<file path="src/rtl/ls_pkg.sv">
// Shared constants and helpers for the ls-series counter models.
// Holds the divide-by-5 encoding, BCD nine and synchronizer depth limit.
package ls_pkg;

  localparam logic [2:0] DIV5_LAST       = 3'd4;
  localparam logic [3:0] BCD_NINE        = 4'b1001;
  localparam int         MAX_SYNC_STAGES = 3;

  typedef enum logic [2:0] {
    D5_S0 = 3'd0,
    D5_S1 = 3'd1,
    D5_S2 = 3'd2,
    D5_S3 = 3'd3,
    D5_S4 = 3'd4
  } div5_e;

  // Next divide-by-5 count; 101/110/111 fold back to 000.
  function automatic div5_e div5_next(input div5_e cur);
    div5_e nxt;
    case (cur)
      D5_S0:   nxt = D5_S1;
      D5_S1:   nxt = D5_S2;
      D5_S2:   nxt = D5_S3;
      D5_S3:   nxt = D5_S4;
      default: nxt = D5_S0;
    endcase
    return nxt;
  endfunction

endpackage

</file>
<file path="src/rtl/ls_edge_sync.sv">
// Pin synchronizer (0..3 flops) followed by a falling-edge detector.
// Ports: clk, rst (sync, high), pin in; s = synced level, fall = 1-cycle tick.
module ls_edge_sync
  import ls_pkg::*;
#(
  parameter int SYNC_STAGES = 2
) (
  input  logic clk,
  input  logic rst,
  input  logic pin,
  output logic s,
  output logic fall
);

  logic prev;

  if (SYNC_STAGES < 0 || SYNC_STAGES > MAX_SYNC_STAGES) begin : g_bad
    $error("ls_edge_sync: SYNC_STAGES out of range");
  end

  if (SYNC_STAGES == 0) begin : g_direct
    assign s = pin;
  end else begin : g_sync
    logic [SYNC_STAGES-1:0] sync;

    always_ff @(posedge clk) begin
      if (rst) begin
        sync <= '0;
      end else begin
        sync[0] <= pin;
        for (int i = 1; i < SYNC_STAGES; i++) begin
          sync[i] <= sync[i-1];
        end
      end
    end

    assign s = sync[SYNC_STAGES-1];
  end

  // prev resets low so a pin held low across reset gives no tick.
  always_ff @(posedge clk) begin
    if (rst) prev <= 1'b0;
    else     prev <= s;
  end

  assign fall = prev & ~s;

endmodule

</file>
<file path="src/rtl/ls90_sync.sv">
// SN74LS90 decade counter, clock pins sampled by clk (divide-by-2 + divide-by-5).
// Ports: clk, rst, _CKA/_CKB clock pins, _R01/_R02/_R91/_R92 gates, _QA.._QD.
module ls90_sync
  import ls_pkg::*;
#(
  parameter int SYNC_STAGES = 2
) (
  input  logic clk,
  input  logic rst,
  input  logic _CKA,
  input  logic _CKB,
  input  logic _R01,
  input  logic _R02,
  input  logic _R91,
  input  logic _R92,
  output logic _QA,
  output logic _QB,
  output logic _QC,
  output logic _QD
);

  logic       tick_a;
  logic       tick_b;
  logic       s_cka_unused;
  logic       s_ckb_unused;
  logic [3:0] gate_fall_unused;
  logic       s_r01;
  logic       s_r02;
  logic       s_r91;
  logic       s_r92;
  logic       r0;
  logic       r9;

  logic       qa_q;
  logic       qa_d;
  div5_e      d5_q;
  div5_e      d5_d;

  ls_edge_sync #(.SYNC_STAGES(SYNC_STAGES)) u_cka (
    .clk (clk),
    .rst (rst),
    .pin (_CKA),
    .s   (s_cka_unused),
    .fall(tick_a)
  );

  ls_edge_sync #(.SYNC_STAGES(SYNC_STAGES)) u_ckb (
    .clk (clk),
    .rst (rst),
    .pin (_CKB),
    .s   (s_ckb_unused),
    .fall(tick_b)
  );

  ls_edge_sync #(.SYNC_STAGES(SYNC_STAGES)) u_r01 (
    .clk (clk),
    .rst (rst),
    .pin (_R01),
    .s   (s_r01),
    .fall(gate_fall_unused[0])
  );

  ls_edge_sync #(.SYNC_STAGES(SYNC_STAGES)) u_r02 (
    .clk (clk),
    .rst (rst),
    .pin (_R02),
    .s   (s_r02),
    .fall(gate_fall_unused[1])
  );

  ls_edge_sync #(.SYNC_STAGES(SYNC_STAGES)) u_r91 (
    .clk (clk),
    .rst (rst),
    .pin (_R91),
    .s   (s_r91),
    .fall(gate_fall_unused[2])
  );

  ls_edge_sync #(.SYNC_STAGES(SYNC_STAGES)) u_r92 (
    .clk (clk),
    .rst (rst),
    .pin (_R92),
    .s   (s_r92),
    .fall(gate_fall_unused[3])
  );

  assign r0 = s_r01 & s_r02;
  assign r9 = s_r91 & s_r92;

  always_ff @(posedge clk) begin
    if (rst) begin
      qa_q <= 1'b0;
      d5_q <= D5_S0;
    end else begin
      qa_q <= qa_d;
      d5_q <= d5_d;
    end
  end

  // Set-to-9 beats reset-to-0; ticks under either gate are dropped.
  always_comb begin
    qa_d = qa_q;
    d5_d = d5_q;
    if (r9) begin
      qa_d = BCD_NINE[0];
      d5_d = div5_e'(BCD_NINE[3:1]);
    end else if (r0) begin
      qa_d = 1'b0;
      d5_d = D5_S0;
    end else begin
      if (tick_a) qa_d = ~qa_q;
      if (tick_b) d5_d = div5_next(d5_q);
    end
  end

  always_comb begin
    _QA = qa_q;
    {_QD, _QC, _QB} = d5_q;
  end

endmodule

</file>
<file path="config.mk">
export PLATFORM = asap7
export DESIGN_NAME = ls90_sync
export DESIGN_NICKNAME = d
export VERILOG_FILES = /design/src/rtl/ls_pkg.sv /design/src/rtl/ls_edge_sync.sv /design/src/rtl/ls90_sync.sv
export SDC_FILE = /design/constraint.sdc
export NUM_CORES = 1
export LEC_CHECK = 0
export BUFFER_PORTS_ARGS = -buffer_cell BUFx2_ASAP7_75t_R
export CAP_MARGIN = 20
export CORE_MARGIN = 2
export CORE_UTILIZATION = 47
export CORNER = TC
export DETAILED_ROUTE_END_ITERATION = 12
export GPL_ROUTABILITY_DRIVEN = 0
export PLACE_DENSITY_LB_ADDON = 0.15
export SLEW_MARGIN = 25
export SYNTH_ARGS = -nofsm -noshare
export SYNTH_HDL_FRONTEND = slang
export SYNTH_SLANG_ARGS = --single-unit
</file>
<file path="constraint.sdc">
# times in ps, capacitances in fF
create_clock -name clk -period 170 [get_ports clk]
set_clock_uncertainty 5 [all_clocks]
set_input_delay 25.5 -clock clk [delete_from_list [all_inputs] [get_ports clk]]
set_output_delay 25.5 -clock clk [all_outputs]
set_load 3 [all_outputs]
</file>
==> results of run 1 <==
path summary, 6_finish.rpt:
| path | endpoint | from | slack, ps |
|---|---|---|---|
| max | _QC | d5_q[1] | -13 |
| min | u_r91.g_sync.sync[0] | rst | 4 |
| max reg2reg | d5_q[2] | d5_q[0] | -12 |
| min reg2reg | u_r91.g_sync.sync[1] | u_r91.g_sync.sync[0] | 43 |
power by group:
group / internal, uW / leakage, uW / switching [uW]
combinational: 14.6 / 0.00834 / 9.42
sequential: 129 / 0.00403 / 2.50
clock: 28.9 / 0.000341 / 38.8
worst min-delay path: cells and delay by family:
family | cells | cell delay [ps]
and+or+nand+nor | 1 | 20
buffers and inverters | 2 | 26
synthesized netlist by cell type:
cell | n | share of area
AO21x2 | 1 | 0.012
OAI21x1 | 2 | 0.027
BUFx6f | 1 | 0.017
AND3x1 | 1 | 0.010
AO21x1 | 1 | 0.010
OR5x1 | 1 | 0.013
XNOR2x2 | 1 | 0.018
AND2x2 | 7 | 0.070
INVx1 | 3 | 0.015
INVx4 | 1 | 0.010
INVx2 | 2 | 0.013
OR2x2 | 1 | 0.010
AND4x1 | 1 | 0.012
OR3x1 | 1 | 0.010
INVx3 | 1 | 0.0083
OA21x2 | 1 | 0.012
DFFHQNx1 | 18 | 0.60
NOR2x1 | 11 | 0.11
OA211x2 | 2 | 0.027
layer usage:
layer  part of all wire  routed length (um)  global-route usage  up-vias
M1                    -                   -                   -      244
M2                 0.30                  40             0.03736      273
M3                 0.52                  70             0.05304       24
M4                 0.13                  18             0.02220        7
M5                0.030                   4             0.01580        0
M6                    0                   0                   0        0
M7                    0                   0                   0        -
layout make-up:
| class | instances | area, um2 | area share |
|---|---|---|---|
| clock buffer | 4 | 0.3353 | 0.02678 |
| inverter | 7 | 0.4228 | 0.03376 |
| multi-input combinational | 31 | 3.033 | 0.2421 |
| sequential | 18 | 5.249 | 0.4191 |
| tap | 30 | 0.8748 | 0.06985 |
| timing repair buffer | 30 | 2.610 | 0.2084 |
metrics by stage:
step | setup WS [ps] | hold WS, ps | area, um2 | util
after floorplan | -13.31 | 26.55 | 8.777 | -
after global placement | -3.671 | 43.09 | 10.75 | 0.6219
after detailed placement | -3.411 | 43.20 | 10.75 | 0.6219
after CTS | -16.74 | 2.944 | 12.25 | 0.7089
after global routing | -21.79 | 1.259 | 12.52 | 0.7249
final | -13.20 | 3.610 | 12.52 | 0.7249
kinds of logic (layout without fill, tap and decap cells):
family,count (synthesis),count (layout),synth area share
xor gates and xnor gates,1,1,0.01827
DFF,18,18,0.5980
and+or+nand+nor,23,23,0.2342
buffers and inverters,8,41,0.06312
AOI/OAI and AO/OA,7,7,0.08638
flip-flops by register name (all words and copies together) (netlist names):
| register | cells |
|---|---|
| u_cka.prev | 1 |
| u_ckb.g_sync.sync | 2 |
| u_r02.g_sync.sync | 2 |
| u_r01.g_sync.sync | 2 |
| u_ckb.prev | 1 |
| u_r91.g_sync.sync | 2 |
| u_cka.g_sync.sync | 2 |
| d5_q | 3 |
| _QA | 1 |
| u_r92.g_sync.sync | 2 |
what timing repair did:
item,CTS,global route
resized for setup,9,1
pin swaps,2,1
hold endpoints to repair,6,0
hold buffers,6,0
setup buffers,5,3
setup endpoints to repair,7,7
==> summary.txt, run 1 <==
Status
  • Outcome: complete, but fails checks
  • Failing checks: negative setup slack

Floorplanning
  • Height of the die: 8.321 um
  • Die footprint: between 60 and 70 um2
  • Core area: around 17 um2
  • Initial Util: 0.5080
  • Row count: 15
  • Die span in x: between 8 and 9 um
  • Ports: 12

GRT
  • Vias in the first global route: 587
  • Global route total overflow: 0
  • First-pass GRT wire length: 222 um
  • Largest net degree at the start of global routing: 11
  • GRT Util Overall: 0.02602

Timing
  • Final TNS setup: -52.23 ps
  • Final worst setup slack: -13.20 ps
  • Period utilisation layout: 1.078
  • Worst slew pin tran: 39.58 ps
  • Fmax: 5.458 GHz
  • Fin. Hold Viols: 0
  • Relative slew slack: 0.8763
  • Max-slew violations: 0
  • Final setup violation count: 5
  • RSZ-0062 raised after global routing: true
  • Minimum clock period: 183.2 ps

Critical path
  • Worst path cell trace: BUFx3 -> INVx2 -> BUFx6f
  • Worst setup SP type: flip-flop
  • Buf+Inv Stages, Crit Path: 3
  • Slowest cell delay on critical path: 59 ps
  • CP delay by family, top: flip-flops
  • Worst Path Max Fanout: 2
  • Worst R2R Path Depth: 4
  • Critical-path top delay cell: DFFHQNx1
  • Critical path data arrival time: 153 ps
  • CP Data Required Time: between 100 and 150 ps
  • WP depth: 3
  • Setup crit end kind: output port
  • Critical path class: flip-flop to output port

Finish
  • Commonest non-fill, non-tap cells in the layout: DFFHQNx1 (18), BUFx2 (16), BUFx3 (14)
  • Layout area overhead: 42.69%
  • Final non-filler cell total: 120
  • Ant diodes: 0
  • NumNets Final: 99
  • Share of layout cells above drive strength 1: 0.5889
  • Most common cell after layout, fill and taps aside: DFFHQNx1
  • Final-layout fill cell count: 86

Clock network
  • H-tree levels: 1
  • TritonCTS clock tree: done
  • Clock Latency Late Sink: between 40 and 50 ps
  • Clock sink count: 18
  • Bufs on Longest Clock Path: 2
  • Clk root buf: BUFx2
  • Worst-path clk slew: 31 ps
  • Num CTS Buffers: 3

Synth
  • Cells after Synth: 57
  • Register area share after synthesis: 0.5980
  • Synthesis Warnings: 1
  • Synth cell types: 19
  • Syn avg cell area: about 0.15 um2
  • Mapped cell area: 8.777 um2
  • Yosys reg bits: 18
  • Net Count, Synth: 65

Hold path
  • Hold Path Cell Cnt: 3
  • HP Class: primary input to flip-flop

Flow run
  • Max Cap Viol: 0

Route
  • Wirelength per Cell: 1.125 um
  • Vias/cell: 4.567
  • DRC errors left: 0
  • ANT nets after route: 0
  • Initial DRT Pass Iterations: 2
  • Post-Route WL: 135 um
  • Via count: 548
  • Iter 0 DRT Violations: 3

Power and ir drop
  • Leakage: 0.01272 uW
  • Final Total Pwr: 223.3 uW
  • Power per cell area: between 15,000 and 20,000 nW/um2
  • Maximum VDD drop: 4.824 mV

Place
  • Detailed Place HPWL: 91.80 um
  • IO Port Bufs: 11
  • Placed cell count: 102
Power figures use the tool's default switching activity.
==> run 2: changes to the inputs <==
--- a/config.mk
+++ b/config.mk
@@ -8,12 +8,15 @@
 export BUFFER_PORTS_ARGS = -buffer_cell BUFx2_ASAP7_75t_R
 export CAP_MARGIN = 20
 export CORE_MARGIN = 2
-export CORE_UTILIZATION = 47
+export CORE_UTILIZATION = 50
 export CORNER = TC
+export CTS_CLUSTER_DIAMETER = 50
 export DETAILED_ROUTE_END_ITERATION = 12
 export GPL_ROUTABILITY_DRIVEN = 0
 export PLACE_DENSITY_LB_ADDON = 0.15
 export SLEW_MARGIN = 25
 export SYNTH_ARGS = -nofsm -noshare
 export SYNTH_HDL_FRONTEND = slang
+export SYNTH_HIERARCHICAL = 1
+export SYNTH_MINIMUM_KEEP_SIZE = 0
 export SYNTH_SLANG_ARGS = --single-unit
==> summary.txt, run 2 <==
Critical path
  • Slowest cell delay on critical path: 60 ps
  • Setup crit end kind: output port
  • Worst setup SP type: flip-flop
  • CP Data Required Time: 140 ps
  • Critical path data arrival time: ~140 ps
  • Critical-path top delay cell: DFFHQNx1
  • Worst path cell trace: INVx1 -> BUFx3
  • Critical path class: flip-flop to output port
  • Worst Path Max Fanout: 2

Timing
  • Max-slew violations: 0
  • Minimum clock period: 173.8 ps
  • Final setup violation count: 3
  • RSZ-0062 raised after global routing: true
  • Fin. Hold Viols: 0
  • Final worst setup slack: -3.756 ps
  • Worst slew pin tran: between 40 and 50 ps
  • Relative slew slack: 0.8680
  • Fmax: ~5.8 GHz
  • Period utilisation layout: 1.022

GRT
  • Global route total overflow: 0
  • First-pass GRT wire length: 241 um
  • GR Util M4: 0.01713
  • Largest net degree at the start of global routing: 16
  • Vias in the first global route: 596
  • M3 GRT Util: 0.05702
  • GRT Util Overall: 0.02826
  • GR peak layer: M3
  • M2 Resource Use GR: 0.04804

Hold path
  • HP Class: primary input to flip-flop

Clock network
  • Num CTS Buffers: 3
  • Clock sink count: 18
  • Clk root buf: BUFx2
  • TritonCTS clock tree: done
  • H-tree levels: 1
  • Bufs on Longest Clock Path: 2
  • Worst-path clk slew: 30 ps
  • Clock Latency Late Sink: roughly 44 ps

Floorplanning
  • Die span in x: 8.423 um
  • Height of the die: 8.423 um
  • Core area: 17.50 um2
  • Die footprint: 70.95 um2
  • Ports: 12
  • Initial Util: 0.5592
  • Row count: 15

Status
  • Failing checks: negative setup slack
  • Outcome: complete, but fails checks

Route
  • DRC errors left: 0
  • Via count: 542
  • Post-Route WL: 133 um
  • Initial DRT Pass Iterations: 2
  • Vias/cell: 4.336
  • ANT nets after route: 0
  • Iter 0 DRT Violations: 23
  • Wirelength per Cell: approximately 1.1 um

Power and ir drop
  • Power per cell area: 17,050 nW/um2
  • Maximum VDD drop: 5.952 mV
  • Leakage: approximately 0.013 uW

Finish
  • Commonest non-fill, non-tap cells in the layout: DFFHQNx1 (18), BUFx2 (16), BUFx3 (11)
  • Share of layout cells above drive strength 1: 0.5895
  • Final-layout fill cell count: 84
  • Design area: between 10 and 15 um2
  • Layout area overhead: 34.88%
  • NumNets Final: 104
  • Most flops, register: d5_q
  • Ant diodes: 0
  • Util after Layout: 0.7542
  • Max reg flops: 3
  • Most common cell after layout, fill and taps aside: DFFHQNx1

Synth
  • Mapped cell area: between 9 and 10 um2
  • Syn avg cell area: 0.1505 um2
  • Net Count, Synth: 73
  • Cells after Synth: 65
  • Synthesis Warnings: 38

Place
  • Detailed Place HPWL: between 90 and 100 um
  • Placement Cell Area: 11.87 um2
  • IO Port Bufs: 11
  • Placement Setup Slack: -4.833 ps

Flow run
  • Max Cap Viol: 0
[run 2: where the power goes]
group | switching [uW] | internal (uW)
clock | 37.4 | 29.0
combinational | 11.3 | 15.2
sequential | 3.43 | 129
total | 52.1 | 173
[run 2: routing by layer]
layer / share of wire / vias to the layer above / wire length (um)
M4: 0.090 / 6 / 12
M3: 0.46 / 19 / 61
M1: - / 251 / -
M7: 0 / - / 0
M2: 0.39 / 266 / 52
M6: 0 / 0 / 0
M5: 0.053 / 0 / 7
[run 2: path summary, 6_finish.rpt]
kind	start	endpoint	slack, ps	cells after the start
worst min register to register	u_ckb/g_sync.sync[0]	u_ckb/g_sync.sync[1]	43	1
worst max register to register	d5_q[0]	d5_q[2]	-2	4
worst max-delay path	d5_q[1]	_QC	-4	2
worst min-delay path	_R02	u_r02/g_sync.sync[0]	6	3
[run 2: layout make-up]
class                           count  area (um2)  share of cell area
Sequential cell                    18       5.249              0.3978
Multi-Input combinational cell     31       3.455              0.2619
Timing Repair Buffer               26       2.202              0.1669
Inverter                           16       1.079             0.08177
Tap cell                           30      0.8748             0.06630
Clock buffer                        4      0.3353             0.02541
[run 2: worst max-delay path, delay by kind of cell, from the launching register on]
| family | cells | cell delay (ps) |
|---|---|---|
| buf+inv | 2 | 39 |
| flops | 1 | 60 |
[run 2: timing repair]
action / CTS / global route
endpoints found under the hold margin: 6 / 0
setup endpoints to repair: 6 / 6
pin swaps: 1 / 1
resized for setup: 6 / 0
setup buffers: 5 / 0
hold buffers: 6 / 0
[run 2: metrics by stage]
step                      hold slack [ps]  power [uW]  std cells  setup TNS (ps)
after floorplan                     16.00       150.3         65          -3.781
after global placement              42.44       159.3        110          -1.441
after detailed placement            42.62       159.7        110          -4.833
after CTS                           4.448       226.8        125          -8.576
after global routing                3.334       231.5        125          -34.99
final                               5.758       225.0        125          -7.688
==> run 3: changes to the inputs <==
--- a/config.mk
+++ b/config.mk
@@ -8,7 +8,7 @@
 export BUFFER_PORTS_ARGS = -buffer_cell BUFx2_ASAP7_75t_R
 export CAP_MARGIN = 20
 export CORE_MARGIN = 2
-export CORE_UTILIZATION = 50
+export CORE_UTILIZATION = 45
 export CORNER = TC
 export CTS_CLUSTER_DIAMETER = 50
 export DETAILED_ROUTE_END_ITERATION = 12
==> summary.txt, run 3 (synthesis results as in run 2) <==
Floorplanning
  • Core area: 19.83 um2
  • Ports: 12
  • Initial Util: 0.4934
  • Height of the die: 8.662 um
  • Row count: 16
  • Die footprint: about 75 um2
  • Die span in x: 8.662 um

Finish
  • Most common cell after layout, fill and taps aside: DFFHQNx1
  • NumNets Final: 107
  • Max reg flops: 3
  • Ant diodes: 0
  • Commonest non-fill, non-tap cells in the layout: DFFHQNx1 (18), BUFx2 (16), BUFx3 (14)
  • Share of layout cells above drive strength 1: 0.6020
  • Util after Layout: 0.6816
  • Layout area overhead: 38.15%
  • Most flops, register: d5_q

Timing
  • Relative slew slack: 0.8687
  • Fmax: 5.768 GHz
  • RSZ-0062 raised after global routing: true
  • Final TNS setup: -5.571 ps
  • Period utilisation layout: 1.020
  • Minimum clock period: 173.4 ps
  • Worst slew pin tran: 42.01 ps
  • Max-slew violations: 0
  • Final worst setup slack: -3.363 ps
  • Fin. Hold Viols: 0
  • Final setup violation count: 3

Route
  • Via count: 559
  • Iter 0 DRT Violations: 5
  • ANT nets after route: 0
  • Routed wl M4: about 13 um
  • Post-Route WL: 122 um
  • DRC errors left: 0
  • M3 routed WL: 52 um
  • WL M2: 52 um
  • Wirelength per Cell: about 0.94 um
  • Vias/cell: 4.300
  • Initial DRT Pass Iterations: 2

GRT
  • Vias in the first global route: 585
  • Largest net degree at the start of global routing: 16
  • First-pass GRT wire length: 229 um
  • GRT Util Overall: 0.02364
  • Global route total overflow: 0

Critical path
  • Critical-path top delay cell: DFFHQNx1
  • Worst setup SP type: flip-flop
  • Critical path data arrival time: roughly 140 ps
  • Slowest cell delay on critical path: 59 ps
  • Buf+Inv Stages, Crit Path: 2
  • Critical path class: flip-flop to output port
  • Worst Path Max Fanout: 2
  • Setup crit end kind: output port
  • CP Data Required Time: about 140 ps
  • Worst path cell trace: INVx1 -> BUFx3
  • CP delay by family, top: flip-flops

Place
  • Detailed Place HPWL: 93 um
  • Placement Setup Slack: -2.084 ps
  • IO Port Bufs: 11

Clock network
  • Clk root buf: BUFx2
  • Bufs on Longest Clock Path: 2
  • H-tree levels: 1
  • Worst-path clk slew: 31 ps
  • Clock sink count: 18
  • Clock Latency Late Sink: 45 ps
  • TritonCTS clock tree: done
  • Num CTS Buffers: 3

Flow run
  • Max Cap Viol: 0

Status
  • Failing checks: negative setup slack
  • Outcome: complete, but fails checks

Power and ir drop
  • Power per cell area: 16,700 nW/um2
  • Leakage: between 0.01 and 0.015 uW
  • Maximum VDD drop: about 6.4 mV

Hold path
  • HP Class: primary input to flip-flop
[run 3: cell types whose count changed in the layout (fill, tap and decap cells not counted)]
cell and change:
BUFx3 +3
[run 3: tightest hold or removal path: cells and delay by family]
| family | cells | cell delay [ps] |
|---|---|---|
| buf+inv | 2 | 32 |
| simple gates | 1 | 16 |
[run 3: path summary, 6_finish.rpt]
| check | start | endpoint | slack (ps) | depth (start not counted) |
|---|---|---|---|---|
| max | d5_q[1] | _QC | -3 | 2 |
| min | _CKB | u_ckb/g_sync.sync[0] | 6 | 3 |
| max reg2reg | d5_q[0] | d5_q[2] | -0.06 | 4 |
| min reg2reg | u_r02/g_sync.sync[0] | u_r02/g_sync.sync[1] | 42 | 1 |
[run 3: repair_timing]
item,CTS,global route
hold buffers,6,0
setup buffers,7,1
pin swaps,2,1
setup endpoints to repair,5,6
endpoints found under the hold margin,6,0
gates cloned,0,0
resized for setup,5,1
[run 3: power by group]
group	total (uW)	switching, uW	leakage (uW)	internal, uW
Sequential	132	3.39	0.00403	129
Clock	66.7	37.8	0.000341	29.0
Combinational	27.0	11.2	0.00893	15.8
[run 3: through the flow]
| step | cell area [um2] | total power, uW | std cells | hold WS [ps] |
|---|---|---|---|---|
| after floorplan | 9.783 | 150.3 | 65 | 16.00 |
| after global placement | 11.93 | 159.3 | 112 | 42.48 |
| after detailed placement | 11.93 | 159.6 | 112 | 42.61 |
| after CTS | 13.41 | 226.3 | 129 | 5.019 |
| after global routing | 13.52 | 231.9 | 130 | 3.175 |
| final | 13.52 | 225.8 | 130 | 5.584 |
[run 3: layout make-up]
type | count | area, um2
Fill cell | 115 | 6.313
Sequential cell | 18 | 5.249
Multi-Input combinational cell | 31 | 3.455
Timing Repair Buffer | 29 | 2.464
Inverter | 16 | 1.079
Tap cell | 32 | 0.9331
Clock buffer | 4 | 0.3353
[run 3: layer usage]
| metal | part of all wire | GRT usage |
|---|---|---|
| M7 | 0 | 0 |
| M6 | 0 | 0 |
| M5 | 0.025 | 0.01031 |
| M4 | 0.11 | 0.01823 |
| M3 | 0.43 | 0.04260 |
| M2 | 0.43 | 0.04541 |
